The PDK used here is IHP SG13G2 with a modified .lib file: the timing, capacitance and power values were changed, while the .lef, .gds and wire RC files are unchanged. All results below are for the modified .lib, and differ from what the original PDK gives.

===== config.mk =====
export PLATFORM = ihp-sg13g2
export DESIGN_NAME = add_slice_sched
export DESIGN_NICKNAME = d
export VERILOG_FILES = /design/src/rtl/add_slice_sched.sv
export SDC_FILE = /design/constraint.sdc
export NUM_CORES = 1
export LEC_CHECK = 0
export BUFFER_PORTS_ARGS = -buffer_cell sg13g2_buf_2
export CORE_MARGIN = 22
export CORE_UTILIZATION = 40
export CTS_CLUSTER_DIAMETER = 60
export DETAILED_ROUTE_END_ITERATION = 16
export LIB_FILES = /design/modified/sg13g2_stdcell_typ_1p20V_25C.lib
export SETUP_SLACK_MARGIN = 0.15
export SYNTH_ARGS = -nofsm -noshare
export SYNTH_HDL_FRONTEND = slang
export SYNTH_SLANG_ARGS = --single-unit

===== constraint.sdc =====
create_clock -name clk -period 2 [get_ports clk]
set_input_delay 0.4 -clock clk [delete_from_list [all_inputs] [get_ports clk]]
set_output_delay 0.4 -clock clk [all_outputs]
set_load 0.01 [all_outputs]

===== src/rtl/add_slice_sched.sv =====
// add_slice_sched: round-robin scheduler running two requesters' W-bit adds through one shared SLICE_W adder
module add_slice_sched #(
    parameter int SLICE_W  = 16,
    parameter int N_SLICES = 4
) (
    input  logic                          clk,
    input  logic                          rst,
    input  logic                          req0_valid,
    output logic                          req0_ready,
    input  logic [SLICE_W*N_SLICES-1:0]   req0_a,
    input  logic [SLICE_W*N_SLICES-1:0]   req0_b,
    input  logic                          req0_cin,
    input  logic                          req1_valid,
    output logic                          req1_ready,
    input  logic [SLICE_W*N_SLICES-1:0]   req1_a,
    input  logic [SLICE_W*N_SLICES-1:0]   req1_b,
    input  logic                          req1_cin,
    output logic [SLICE_W-1:0]            slice_a,
    output logic [SLICE_W-1:0]            slice_b,
    output logic                          slice_cin,
    input  logic [SLICE_W-1:0]            slice_sum,
    input  logic                          slice_cout,
    output logic                          resp_valid,
    input  logic                          resp_ready,
    output logic [SLICE_W*N_SLICES-1:0]   resp_sum,
    output logic                          resp_cout,
    output logic                          resp_id
);
    localparam int W  = SLICE_W * N_SLICES;
    localparam int KW = N_SLICES > 1 ? $clog2(N_SLICES) : 1;
    typedef enum logic [1:0] {IDLE, RUN, DONE} state_t;
    state_t        r_state;
    logic [KW-1:0] r_k;
    logic [W-1:0]  r_a, r_b, r_sum;
    logic          r_carry, r_id, r_last;
    logic          w_any, w_gnt, w_run, w_idle;
    // Operands shift down one slice per RUN cycle so the low slice is always the one in flight;
    // r_last remembers the previous winner so a tie goes to the other requester.
    always_comb begin
        w_idle     = r_state == IDLE;
        w_run      = r_state == RUN;
        w_any      = req0_valid | req1_valid;
        w_gnt      = (req0_valid & req1_valid) ? ~r_last : req1_valid;
        req0_ready = w_idle & req0_valid & ~w_gnt;
        req1_ready = w_idle & req1_valid & w_gnt;
        slice_a    = w_run ? r_a[SLICE_W-1:0] : '0;
        slice_b    = w_run ? r_b[SLICE_W-1:0] : '0;
        slice_cin  = w_run & r_carry;
        resp_valid = r_state == DONE;
        resp_sum   = r_sum;
        resp_cout  = r_carry;
        resp_id    = r_id;
    end
    // Scheduler FSM: capture the winner, walk the slices low to high, hold the result until taken
    always_ff @(posedge clk) begin
        if (rst) begin
            r_state <= IDLE;
            r_k     <= '0;
            r_a     <= '0;
            r_b     <= '0;
            r_sum   <= '0;
            r_carry <= 1'b0;
            r_id    <= 1'b0;
            r_last  <= 1'b1;
        end else begin
            case (r_state)
                IDLE: if (w_any) begin
                    r_a     <= w_gnt ? req1_a : req0_a;
                    r_b     <= w_gnt ? req1_b : req0_b;
                    r_carry <= w_gnt ? req1_cin : req0_cin;
                    r_id    <= w_gnt;
                    r_last  <= w_gnt;
                    r_k     <= '0;
                    r_state <= RUN;
                end
                RUN: begin
                    r_a     <= r_a >> SLICE_W;
                    r_b     <= r_b >> SLICE_W;
                    r_sum   <= W'({slice_sum, r_sum} >> SLICE_W);
                    r_carry <= slice_cout;
                    r_k     <= r_k + 1'b1;
                    if (r_k == KW'(N_SLICES - 1)) r_state <= DONE;
                end
                DONE: if (resp_ready) r_state <= IDLE;
                default: r_state <= IDLE;
            endcase
        end
    end
endmodule


===== ihp-sg13g2_excerpts/config.mk =====
# From ihp-sg13g2/config.mk (excerpt)
# The design's config.mk overrides what is set with ?=.
export DONT_USE_CELLS += \
sg13g2_lgcp_1 \
sg13g2_sighold \
sg13g2_slgcp_1 \
sg13g2_dfrbp_2
export IO_PLACER_V ?= Metal2
export IO_PLACER_H ?= Metal3
export CORE_MARGIN ?= 17.5
export PLACE_DENSITY ?= 0.65
export MIN_ROUTING_LAYER    ?= Metal2
export MAX_ROUTING_LAYER    ?= Metal5

===== ihp-sg13g2_excerpts/tech.lef =====
# From ihp-sg13g2/lef/sg13g2_tech.lef (excerpt)
LAYER Metal1
  TYPE ROUTING ;
  DIRECTION HORIZONTAL ;
  PITCH 0.42 ;
  WIDTH 0.16 ;
END Metal1
LAYER Metal2
  TYPE ROUTING ;
  DIRECTION VERTICAL ;
  PITCH 0.48 ;
  WIDTH 0.20 ;
END Metal2
LAYER Metal3
  TYPE ROUTING ;
  DIRECTION HORIZONTAL ;
  PITCH 0.42 ;
  WIDTH 0.20 ;
END Metal3
LAYER Metal4
  TYPE ROUTING ;
  DIRECTION VERTICAL ;
  PITCH 0.48 ;
  WIDTH 0.20 ;
END Metal4
LAYER Metal5
  TYPE ROUTING ;
  DIRECTION HORIZONTAL ;
  PITCH 0.42 ;
  WIDTH 0.20 ;
END Metal5
# From ihp-sg13g2/lef/sg13g2_stdcell.lef (excerpt)
SITE CoreSite
  CLASS CORE ;
  SIZE 0.48 BY 3.78 ;
END CoreSite

===== ihp-sg13g2_excerpts/setRC.tcl =====
# From ihp-sg13g2/setRC.tcl (excerpt)
# Resistance in kohm and capacitance in pF, per um of wire. Final timing uses extracted values instead.
set_layer_rc -layer Metal2 -resistance 2.53519E-03 -capacitance 1.69121E-04
set_layer_rc -layer Metal3 -resistance 1.54329E-03 -capacitance 1.82832E-04
set_layer_rc -layer Metal4 -resistance 6.31424E-04 -capacitance 1.66454E-04
set_layer_rc -layer Metal5 -resistance 6.84051E-04 -capacitance 8.57431E-05
set_wire_rc -signal -resistance 2.07259E-03 -capacitance 1.73072E-04
set_wire_rc -clock -resistance 2.48603E-03 -capacitance 1.44812E-04

===== ihp-sg13g2_excerpts/modified/cells.lib =====
/* Modified .lib (not the original IHP SG13G2 values) */
/* An excerpt, not the whole library; the values are the modified ones that the flow read. It holds,
   for a selection of cell families, the type with the most total area after synthesis of run 1. It
   also covers part of the worst setup path after layout of run 1. Some of that path's arcs have
   their delay table, with only the index points near the path's slews and loads. The other tables
   are samples, cut to their first index points. Everything else is left out. */
/* /design/modified/sg13g2_stdcell_typ_1p20V_25C.lib (modified) */
library (sg13g2_stdcell_typ_1p20V_25C) {
  delay_model : table_lookup;
  capacitive_load_unit (1,pf);
  leakage_power_unit : "1pW";
  time_unit : "1ns";
  voltage_unit : "1V";
  nom_voltage : 1.2;
  power_lut_template (POWER_7x7ds1) {
    variable_1 : input_transition_time;
    variable_2 : total_output_net_capacitance;
  }
  lu_table_template (TIMING_DELAY_7x7ds1) {
    variable_1 : input_net_transition;
    variable_2 : total_output_net_capacitance;
  }
  power_lut_template (passive_POWER_7x1ds1) {
    variable_1 : input_transition_time;
  }
  cell (sg13g2_a21o_1) {
    area : 12.7008;
    cell_leakage_power : 220.031;
    pin (X) {
      direction : "output";
      function : "((A1*A2)+B1)";
      timing () {
        related_pin : "A1";
        timing_sense : positive_unate;
        timing_type : combinational;
        cell_rise (TIMING_DELAY_7x7ds1) {
          index_1 ("0.0186, 0.0966");
          index_2 ("0.001, 0.0234");
          values ( \
            "0.11873, 0.222646", \
            "0.171465, 0.275565" \
          );
        }
      }
      internal_power () {
        related_pin : "B1";
        rise_power (POWER_7x7ds1) {
          index_1 ("0.0186, 0.0966, 0.174");
          index_2 ("0.001, 0.0234, 0.039");
          values ( \
            "0.00442166, 0.00471607, 0.00471709", \
            "0.00416978, 0.00441964, 0.00451451", \
            "0.00417479, 0.00434119, 0.00435217" \
          );
        }
      }
    }
    pin (A1) {
      direction : "input";
      capacitance : 0.00304369;
    }
    pin (A2) {
      direction : "input";
      capacitance : 0.00314422;
    }
    pin (B1) {
      direction : "input";
      capacitance : 0.00294743;
    }
  }
  cell (sg13g2_and2_1) {
    area : 9.072;
    cell_leakage_power : 258.707;
    pin (X) {
      direction : "output";
      function : "(A*B)";
      timing () {
        related_pin : "B";
        timing_sense : positive_unate;
        timing_type : combinational;
        cell_rise (TIMING_DELAY_7x7ds1) {
          index_1 ("0.0186, 0.0966");
          index_2 ("0.001, 0.0234, 0.039");
          values ( \
            "0.0899978, 0.177428, 0.232787", \
            "0.129263, 0.217696, 0.273126" \
          );
        }
      }
    }
    pin (A) {
      direction : "input";
      capacitance : 0.00325448;
    }
    pin (B) {
      direction : "input";
      capacitance : 0.00324623;
    }
  }
  cell (sg13g2_buf_16) {
    area : 45.36;
    cell_leakage_power : 1399.24;
    pin (X) {
      direction : "output";
      function : "A";
      timing () {
        related_pin : "A";
        timing_sense : positive_unate;
        timing_type : combinational;
        cell_rise (TIMING_DELAY_7x7ds1) {
          index_1 ("0.0186, 0.0966");
          index_2 ("0.001, 0.3744");
          values ( \
            "0.102984, 0.239093", \
            "0.172242, 0.310548" \
          );
        }
      }
    }
    pin (A) {
      direction : "input";
      capacitance : 0.0155154;
    }
  }
  cell (sg13g2_buf_2) {
    area : 9.072;
    pin (X) {
      direction : "output";
      function : "A";
      timing () {
        related_pin : "A";
        timing_sense : positive_unate;
        timing_type : combinational;
        cell_rise (TIMING_DELAY_7x7ds1) {
          index_1 ("0.0186, 0.0966, 0.174");
          index_2 ("0.001, 0.0468");
          values ( \
            "0.103166, 0.232212", \
            "0.172055, 0.30309", \
            "0.216629, 0.350389" \
          );
        }
      }
    }
    pin (A) {
      direction : "input";
      capacitance : 0.00238353;
    }
  }
  cell (sg13g2_buf_8) {
    area : 23.5872;
    pin (X) {
      direction : "output";
      function : "A";
      timing () {
        related_pin : "A";
        timing_sense : positive_unate;
        timing_type : combinational;
        cell_rise (TIMING_DELAY_7x7ds1) {
          index_1 ("0.0186, 0.0966, 0.174");
          index_2 ("0.001, 0.1872");
          values ( \
            "0.102802, 0.236828", \
            "0.172368, 0.308559", \
            "0.217628, 0.357431" \
          );
        }
      }
    }
    pin (A) {
      direction : "input";
      capacitance : 0.00779486;
    }
  }
  cell (sg13g2_dfrbpq_1) {
    area : 48.9888;
    cell_leakage_power : 597.304;
    pin (Q) {
      direction : "output";
      function : "IQ";
    }
    pin (CLK) {
      direction : "input";
      capacitance : 0.00265889;
      internal_power () {
        rise_power (passive_POWER_7x1ds1) {
          index_1 ("0.0186, 0.0966, 0.174");
          values ( \
            "0.0110468, 0.0106605, 0.0106869" \
          );
        }
      }
    }
    pin (D) {
      direction : "input";
      capacitance : 0.00136284;
    }
    pin (RESET_B) {
      direction : "input";
      capacitance : 0.00488319;
    }
    ff (IQ,IQN) {
      clear : "RESET_B'";
      clocked_on : "CLK";
      next_state : "D";
    }
  }
  cell (sg13g2_dfrbpq_2) {
    area : 50.8032;
    pin (Q) {
      direction : "output";
      function : "IQ";
      timing () {
        related_pin : "CLK";
        timing_sense : non_unate;
        timing_type : rising_edge;
        cell_rise (TIMING_DELAY_7x7ds1) {
          index_1 ("0.0186, 0.0966");
          index_2 ("0.001, 0.0468");
          values ( \
            "0.187576, 0.267954", \
            "0.229631, 0.309999" \
          );
        }
      }
    }
    pin (CLK) {
      direction : "input";
      capacitance : 0.0026679;
    }
    pin (D) {
      direction : "input";
      capacitance : 0.00136635;
    }
    pin (RESET_B) {
      direction : "input";
      capacitance : 0.00492549;
    }
    ff (IQ,IQN) {
      clear : "RESET_B'";
      clocked_on : "CLK";
      next_state : "D";
    }
  }
  cell (sg13g2_inv_1) {
    area : 5.4432;
    cell_leakage_power : 89.4645;
    pin (Y) {
      direction : "output";
      function : "!(A)";
      timing () {
        related_pin : "A";
        timing_sense : negative_unate;
        timing_type : combinational;
        cell_rise (TIMING_DELAY_7x7ds1) {
          index_1 ("0.0186, 0.0966");
          index_2 ("0.001, 0.0234");
          values ( \
            "0.0261172, 0.107819", \
            "0.0505884, 0.161771" \
          );
        }
      }
    }
    pin (A) {
      direction : "input";
      capacitance : 0.00367034;
    }
  }
  cell (sg13g2_mux2_1) {
    area : 18.144;
    cell_leakage_power : 396.606;
    pin (X) {
      direction : "output";
      function : "(!S*A0)+(S*A1)";
      timing () {
        related_pin : "A0";
        timing_sense : positive_unate;
        timing_type : combinational;
        cell_rise (TIMING_DELAY_7x7ds1) {
          index_1 ("0.0186, 0.0966");
          index_2 ("0.001, 0.0234");
          values ( \
            "0.0754296, 0.142855", \
            "0.109336, 0.177079" \
          );
        }
      }
      internal_power () {
        related_pin : "S";
        rise_power (POWER_7x7ds1) {
          index_1 ("0.0186, 0.0966, 0.174");
          index_2 ("0.001, 0.0234, 0.039");
          values ( \
            "0.00925831, 0.00964652, 0.00967457", \
            "0.00916514, 0.00953366, 0.00959323", \
            "0.00913331, 0.00942962, 0.00949246" \
          );
        }
      }
    }
    pin (A0) {
      direction : "input";
      capacitance : 0.00258591;
    }
    pin (A1) {
      direction : "input";
      capacitance : 0.00268269;
    }
    pin (S) {
      direction : "input";
      capacitance : 0.00469679;
    }
  }
  cell (sg13g2_nand2_1) {
    area : 7.2576;
    cell_leakage_power : 143.805;
    pin (Y) {
      direction : "output";
      function : "!(A*B)";
      timing () {
        related_pin : "A";
        timing_sense : negative_unate;
        timing_type : combinational;
        cell_rise (TIMING_DELAY_7x7ds1) {
          index_1 ("0.0186, 0.0966, 0.174");
          index_2 ("0.001, 0.0234, 0.039");
          values ( \
            "0.0397565, 0.152006, 0.227668", \
            "0.0764848, 0.226648, 0.305009", \
            "0.0948138, 0.285789, 0.37351" \
          );
        }
      }
    }
    pin (A) {
      direction : "input";
      capacitance : 0.00354969;
    }
    pin (B) {
      direction : "input";
      capacitance : 0.00366309;
    }
  }
  cell (sg13g2_nor2_1) {
    area : 7.2576;
    cell_leakage_power : 121.898;
    pin (Y) {
      direction : "output";
      function : "!(A+B)";
    }
    pin (A) {
      direction : "input";
      capacitance : 0.00307109;
    }
    pin (B) {
      direction : "input";
      capacitance : 0.00294825;
    }
  }
  cell (sg13g2_nor2b_2) {
    area : 12.7008;
    pin (Y) {
      direction : "output";
      function : "!(A+!B_N)";
      timing () {
        related_pin : "B_N";
        timing_sense : positive_unate;
        timing_type : combinational;
        cell_rise (TIMING_DELAY_7x7ds1) {
          index_1 ("0.0186, 0.0966, 0.174");
          index_2 ("0.001, 0.0468");
          values ( \
            "0.124906, 0.340231", \
            "0.185369, 0.400882", \
            "0.22551, 0.442284" \
          );
        }
      }
    }
    pin (A) {
      direction : "input";
      capacitance : 0.00572837;
    }
    pin (B_N) {
      direction : "input";
      capacitance : 0.00270727;
    }
  }
  cell (sg13g2_o21ai_1) {
    area : 9.072;
    cell_leakage_power : 125.374;
    pin (Y) {
      direction : "output";
      function : "!((A1+A2)*B1)";
      timing () {
        related_pin : "A1";
        timing_sense : negative_unate;
        timing_type : combinational;
        cell_rise (TIMING_DELAY_7x7ds1) {
          index_1 ("0.0186, 0.0966, 0.174");
          index_2 ("0.001, 0.0234");
          values ( \
            "0.0755309, 0.252699", \
            "0.107744, 0.289316", \
            "0.128689, 0.320654" \
          );
        }
      }
    }
    pin (A1) {
      direction : "input";
      capacitance : 0.00394471;
    }
    pin (A2) {
      direction : "input";
      capacitance : 0.0039085;
    }
    pin (B1) {
      direction : "input";
      capacitance : 0.00375527;
    }
  }
  cell (sg13g2_or4_1) {
    area : 14.5152;
    cell_leakage_power : 142.725;
    pin (X) {
      direction : "output";
      function : "(A+B+C+D)";
      timing () {
        related_pin : "A";
        timing_sense : positive_unate;
        timing_type : combinational;
        cell_rise (TIMING_DELAY_7x7ds1) {
          index_1 ("0.0186, 0.0966, 0.174");
          index_2 ("0.001, 0.0234");
          values ( \
            "0.0776825, 0.15777", \
            "0.127224, 0.207136", \
            "0.161459, 0.24279" \
          );
        }
      }
    }
    pin (A) {
      direction : "input";
      capacitance : 0.00318306;
    }
    pin (B) {
      direction : "input";
      capacitance : 0.00307149;
    }
    pin (C) {
      direction : "input";
      capacitance : 0.0030312;
    }
    pin (D) {
      direction : "input";
      capacitance : 0.00293022;
    }
  }
  cell (sg13g2_tiehi) {
    area : 7.2576;
    cell_leakage_power : 94.0671;
    pin (L_HI) {
      direction : "output";
      function : "1";
    }
  }
}

The following results are with the modified .lib, not the original.
[The excerpt's cells in the synthesized netlist of run 1]
Instances and area
  dfrbpq_1: number 199, total area 9748.8 um^2
  mux2_1: number 129, total area 2340.6 um^2
  a21o_1: number 128, total area 1625.7 um^2
  nand2_1: number 197, total area 1429.7 um^2
  buf_16: number 23, total area 1043.3 um^2
  o21ai_1: number 98, total area 889.1 um^2
  buf_8: number 30, total area 707.6 um^2
  and2_1: number 68, total area 616.9 um^2
  buf_2: number 18, total area 163.3 um^2
  nor2_1: number 7, total area 50.8 um^2
  or4_1: number 1, total area 14.5 um^2
  nor2b_2: number 1, total area 12.7 um^2
  tiehi: number 1, total area 7.3 um^2
  inv_1: number 1, total area 5.4 um^2
  types not in the excerpt (16): number 247, total area 2434.8 um^2
  all cells: number 1148, total area 21090.5 um^2

[Cell delays on the worst setup path of the routed design of run 1]
Extracted parasitics: loads include the wires, and delays are computed at the effective capacitance, not at the whole load.
Launch
  kind: reg-to-output
  clock arrival at the launching flip-flop: 0.7454 ns
Arcs
  dfrbpq_2: arc CLK -> Q, transitions rise -> rise, input wire delay 0.0000 ns, slew at the input 0.0580 ns, output load 0.0093 pF, arc delay 0.2234 ns, arrival at the output 0.9688 ns
  nor2b_2: arc B_N -> Y, transitions rise -> rise, input wire delay 0.0000 ns, slew at the input 0.0376 ns, output load 0.0184 pF, arc delay 0.2213 ns, arrival at the output 1.1902 ns
  buf_2: arc A -> X, transitions rise -> rise, input wire delay 0.0002 ns, slew at the input 0.1536 ns, output load 0.0123 pF, arc delay 0.2377 ns, arrival at the output 1.4280 ns
  buf_8: arc A -> X, transitions rise -> rise, input wire delay 0.0002 ns, slew at the input 0.0751 ns, output load 0.0257 pF, arc delay 0.1710 ns, arrival at the output 1.5993 ns
  buf_16: arc A -> X, transitions rise -> rise, input wire delay 0.0006 ns, slew at the input 0.0519 ns, output load 0.0390 pF, arc delay 0.1462 ns, arrival at the output 1.7461 ns
  buf_16: arc A -> X, transitions rise -> rise, input wire delay 0.0015 ns, slew at the input 0.0455 ns, output load 0.0410 pF, arc delay 0.1414 ns, arrival at the output 1.8890 ns
  and2_1: arc B -> X, transitions rise -> rise, input wire delay 0.0007 ns, slew at the input 0.0458 ns, output load 0.0090 pF, arc delay 0.1348 ns, arrival at the output 2.0246 ns
  buf_8: arc A -> X, transitions rise -> rise, input wire delay 0.0001 ns, slew at the input 0.0618 ns, output load 0.0146 pF, arc delay 0.1512 ns, arrival at the output 2.1759 ns
End of the path
  data arrival time: 2.1761 ns
  data required time: 1.6000 ns
  slack: -0.5761 ns

The following results are with the modified .lib, not the original.
==> results of run 1 <==
-- power breakdown --
group / internal (mW) / switching, mW
clock network: 2.02 / 1.21
logic: 0.795 / 0.605
registers: 5.62 / 0.102
total: 8.44 / 1.91
-- path summary, 6_finish.rpt --
check | end | slack [ps] | cells after the start
setup / recovery | slice_b[11] | -580 | 7
setup reg to reg | resp_sum[28] | -410 | 13
hold / removal | r_a[25] | 50 | 3
hold reg to reg | resp_sum[9] | 400 | 2
-- layout by cell type (no fill, tap or decap), drive strengths merged --
master / instances
mux2: 129
o21ai: 98
and2: 68
nor3: 1
buf: 691
nand3: 1
a221oi: 1
and3: 1
nand3b: 1
dlygate4sd3: 72
nor2: 9
nand2b: 3
dfrbpq: 199
nor4: 1
nand2: 228
tiehi: 199
or4: 1
a22oi: 3
inv: 1
a21o: 128
or3: 1
nor2b: 3
a21oi: 163
-- critical path, delay by kind of cell (launching register included) --
| family | cells | cell delay (ps) |
|---|---|---|
| flip-flops | 1 | 220 |
| AND/OR/NAND/NOR | 2 | 350 |
| buffers and inverters | 5 | 850 |
-- layout make-up --
class / instances / area share (%)
Clock buffer: 56 / 4.91
Tie cell: 199 / 4.53
Timing Repair Buffer: 707 / 31.0
Multi-Input combinational cell: 840 / 29.0
Inverter: 1 / 0.0171
Sequential cell: 199 / 30.6
-- sequential cells by signal (all words and copies together) (netlist names) --
name,flops
r_last,1
resp_sum,64
r_b,64
r_k,2
r_state,2
resp_id,1
r_a,64
resp_cout,1
-- repair_timing --
action / CTS / global route
hold buffers: 21 / 51
setup buffers: 49 / 11
setup endpoints to repair: 191 / 230
resized for setup: 156 / 46
pin swaps: 95 / 21
hold endpoints to repair: 20 / 33
-- layer usage --
| layer | up-vias | wire length, um |
|---|---|---|
| Metal4 | 0 | 1060 |
| Metal1 | 5643 | - |
| Metal5 | - | 0 |
| Metal2 | 4835 | 31200 |
| Metal3 | 156 | 24800 |
-- through the flow --
stage,hold WS (ps),instances
4_1_cts,0.290,1940
6_report,45.3,2002
3_5_place_dp,385,1822
5_1_grt,0.378,2002
2_1_floorplan,406,1346
3_3_place_gp,381,1816
-- cells by family (layout without fill, tap and decap cells) --
group / after synthesis / count (layout) / synth area share [%]
compound gates: 393 / 393 / 19.4
simple gates: 318 / 318 / 12.3
flops: 199 / 199 / 46.2
mux: 129 / 129 / 11.1
buf+inv: 108 / 764 / 10.9
other cells: 1 / 199 / 0.0344
==> metrics.cfg, run 1 <==
[clocking]
clkTransAtPathRegs_ps=60
clkSinkCount=199
cts_root_buf=buf_8
clk_latency_ps=750
cts_tree=done
h-tree-depth=5
cts_buffers=49
clockBufferDepth=3

[min_path]
hp-class=primary input to flip-flop
hp-start=req1_a[25]

[yosys]
ys_warn_count=1
post-synth-top-count-cell=dfrbpq_1
syn_inst=1148
synth_top_area_share_pct=46.2
synth_flop_cell=dfrbpq_1
synth_area_leaders=dfrbpq_1 (46%), mux2_1 (11%), a21o_1 (7.7%)
ys_seq_area_share_pct=46.2
avgSynthCellArea_sq_um=18.4
ys_seq_elements=199
synth_top_area_cell=dfrbpq_1
syn-cell-area_sq_um=21100
synth.distinct_cells=30
synthTopCellsByCount=dfrbpq_1 (199), nand2_1 (197), a21oi_1 (152)

[route]
drtAntennaViolNets=0
wire_per_inst_um=28.5
vias=10600
drt_wl_total_um=57000
viasPerCell=5.31
drc=0
detail_route.first_pass.iterations=4
first_iter_violations=478

[die]
fp.dieW_um=274
coreArea_sq_um=52000
io_pins=382
dieHeight_um=274
rows=60
tapCellCount=0
design.die.area_sq_um=74900
initial_core_util_pct=40.5

[power]
power.leakage_nw=2320
power.density_nw_per_um2=325
vdd_drop_max_mv=10.3
total_power_mw=10.4

[global_routing]
grt_pass1_vias=11200
grt_usage_pct=9.58
use_metal3_pct=15.2
grt_pass1_wl_um=82800
grt_max_degree=17
metal2_usage_pct=24.1
antenna_found_initial=0
busiest_layer=Metal2
grt.overflow.total=0
use_metal4_pct=0

[worst_setup_path]
cp_cell_sequence=nor2b_2 > buf_2 > buf_8 > buf_16 > buf_16 > and2_1 > buf_8
slowest_stage=buf_2
timing.rr.start=r_state[0]
required_ps=1600
critPathLaunchType=flip-flop
crit_path_end_kind=primary output
max_stage_delay_ps=240
crit_start=r_state[0]
arrival_ps=2180
path_class=flip-flop to primary output
worstPathMaxFanout=8

[timing]
worst_slack_ps=-576
fin_skew_ps=10.3
drv_fanout=1
layout_worst_path_cycle_share_pct=129
fin_setup_tns_ps=-38350
worst_slew_pin_slew_ps=410
final_hold_viol_count=0
rsz0062_at_grt=true
maxSlewViolCount=0
slew_headroom_pct=83.7
timing.fmax_ghz=0.388
min_period_ps=2580
setup_violations=178

[layout]
layout.nets=2277
drive_gt1_share_pct=34.4
stdcell_area_sq_um=31900
area_delta_synth_final_pct=51.3
fillers=2581
final-seq-area_sq_um=9750
post-route-util_pct=61.3
diodes=0
multiInputGateArea_sq_um=9260

[placement]
dp_hpwl_um=44600
place.port_buffers=381
dpl_worst_slack_ps=-376
gp_congestion=0.609
placed_cell_area_sq_um=26600

[job]
cap_violations=0

[run_status]
violations=max-fanout violations, negative setup slack
outcome=complete, but fails checks

Note: power is estimated with default switching activity, not from simulation.
==> run 2, diff against run 1 <==
Settings changed: ABC_AREA set to 1, CTS_CLUSTER_SIZE set to 4.
The following results are with the modified .lib, not the original.
==> metrics.cfg, run 2 <==
[yosys]
ys_seq_area_share_pct=48.8  ; +2.6 points
synth_top_area_share_pct=48.8  ; +2.6 points
post-synth-top-count-cell=o21ai_1
synth.distinct_cells=19  ; -37%
syn_inst=1472  ; +28%
synthTopCellsByCount=o21ai_1 (426), inv_1 (328), dfrbpq_1 (199)
synth_flop_cell=dfrbpq_1
synth_top_area_cell=dfrbpq_1
syn-cell-area_sq_um=20000  ; -5.4%
ys_warn_count=1  ; unchanged
synth_area_leaders=dfrbpq_1 (49%), o21ai_1 (19%), inv_1 (8.9%)
avgSynthCellArea_sq_um=13.6  ; -26%
ys_seq_elements=199  ; unchanged

[timing]
fin_skew_ps=12.4  ; +2.07 ps
maxSlewViolCount=0  ; unchanged
min_period_ps=2450  ; -130 ps
slew_headroom_pct=84.5  ; +0.82 points
setup_violations=119  ; -33%
final_hold_viol_count=0  ; unchanged
worst_slack_ps=-446  ; +130 ps
drv_fanout=1  ; unchanged
rsz0062_at_grt=true
layout_worst_path_cycle_share_pct=122  ; -6.5 points
timing.fmax_ghz=0.409  ; +5.3%
worst_slew_pin_slew_ps=389  ; -20.6 ps

[worst_setup_path]
max_stage_delay_ps=230  ; about the same
arrival_ps=3040  ; +860 ps
worstPathMaxFanout=3  ; -5
required_ps=2600  ; +1000 ps
cp_cell_sequence=inv_4 > buf_8 > nand2_2 > buf_8 > nor2_2 > buf_1 > buf_1 > buf_1 > buf_1 > buf_1 > buf_1 > buf_1 > buf_2 > a21oi_2 > nor2_1
critPathLaunchType=flip-flop
slowest_stage=dfrbpq_2
crit_path_end_kind=flip-flop
path_class=flip-flop to flip-flop
critPathMostFrequentCell=buf_1

[placement]
gp_congestion=0.621  ; +2.1%
dpl_worst_slack_ps=-859  ; -483 ps
place_inst=2170  ; +19%
place.port_buffers=381  ; unchanged
dp_hpwl_um=45400  ; +1.8%

[run_status]
violations=max-fanout violations, negative setup slack
outcome=complete, but fails checks

[route]
drtAntennaViolNets=0  ; unchanged
drt_wl_total_um=59700  ; +4.6%
detail_route.first_pass.iterations=5  ; +1
drc=0  ; unchanged
wire_per_inst_um=25.7  ; -9.8%
vias=12000  ; +13%
viasPerCell=5.18  ; -2.5%
first_iter_violations=663  ; +39%

[min_path]
hp-class=primary input to flip-flop

[die]
dieHeight_um=267  ; -2.3%
design.die.area_sq_um=71500  ; -4.5%
fp.dieW_um=267  ; -2.3%
initial_core_util_pct=40.8  ; +0.26 points
io_pins=382  ; unchanged
tapCellCount=0  ; unchanged
rows=58  ; -3.3%
coreArea_sq_um=48900  ; -6.0%

[layout]
layout.nets=2598  ; +14%
layout_commonest_cell=o21ai_1
final_cell_count_no_fill=2323  ; +16%
area_delta_synth_final_pct=64.6
diodes=0  ; unchanged
layout_common_cells=o21ai_1 (426), buf_2 (414), inv_1 (327)
drive_gt1_share_pct=32.9  ; -1.5 points

[power]
vdd_drop_max_mv=4.98  ; -51%
power.leakage_nw=1870  ; -19%
power.density_nw_per_um2=394  ; +21%
total_power_mw=12.9  ; +25%

[clocking]
clk_latency_ps=750  ; about the same
h-tree-depth=5  ; unchanged
cts_root_buf=buf_8
cts_tree=done
clkTransAtPathRegs_ps=60  ; about the same
cts_buffers=49  ; unchanged
clkSinkCount=199  ; unchanged
clockBufferDepth=3  ; unchanged

[global_routing]
antenna_found_initial=0  ; unchanged
grt_max_degree=17  ; unchanged
grt.overflow.total=0  ; unchanged
grt_usage_pct=10.3  ; +0.72 points
grt_pass1_vias=12100  ; +8.3%
grt_pass1_wl_um=85300  ; +3.1%

[job]
cap_violations=0  ; unchanged

## run 2: per-layer routing
layer | global-route usage (%) | vias up | routed length [um]
Metal1 | - | 6328 | -
Metal2 | 25.5 | 5406 | 31900
Metal3 | 16.6 | 296 | 25900
Metal4 | 0.0602 | 0 | 1870
Metal5 | 0 | - | 0
## run 2: what timing repair did
item / CTS / global route
hold buffers: 17 / 16
endpoints found under the hold margin: 18 / 14
gates resized for setup: 231 / 168
pin swaps: 33 / 25
setup buffers: 31 / 35
setup endpoints to repair: 154 / 223
## run 2: power by group
part	internal, mW	switching [mW]
Sequential	6.09	0.222
Clock	2.02	1.18
Combinational	1.61	1.82
## run 2: final cells by class
cell class / count / area [sq um]
Clock buffer: 56 / 1570
Fill cell: 2365 / 16100
Inverter: 333 / 1870
Multi-Input combinational cell: 832 / 7790
Sequential cell: 199 / 9750
Tie cell: 199 / 1440
Timing Repair Buffer: 704 / 10400
## run 2: worst max-delay path: cells and delay by family (launching register included)
family	cells	cell delay, ps
buffers and inverters	11	1650
and+or+nand+nor	3	360
DFF	1	230
AOI/OAI and AO/OA	1	60
## run 2: cells by family after synthesis
kind of cell,synth area share (%)
AO/OA/AOI/OAI,27.0
buffers and inverters,15.1
AND/OR/NAND/NOR,9.11
flip-flops,48.8
other,0.0364
## run 2: stage by stage
stage / hold WS (ps) / setup TNS (ps) / cell area (sq um) / util (%)
6_report: 65.4 / -35160 / 32900 / 67.2
4_1_cts: 15.6 / -25530 / 30700 / 62.8
3_3_place_gp: 352 / -11870 / 26500 / 54.2
2_1_floorplan: 339 / 0 / 21400 / -
5_1_grt: 14.8 / -55450 / 32900 / 67.2
3_5_place_dp: 373 / -42930 / 26600 / 54.3
## run 2: path summary, 6_finish.rpt
| check | from | end | slack, ps | cells after the start |
|---|---|---|---|---|
| setup / recovery | r_state[1] | resp_id | -450 | 15 |
| hold reg to reg | resp_sum[17] | resp_sum[17] | 390 | 2 |
| setup reg to reg | r_state[1] | resp_id | -450 | 15 |
| hold / removal | req0_a[21] | r_a[21] | 70 | 5 |
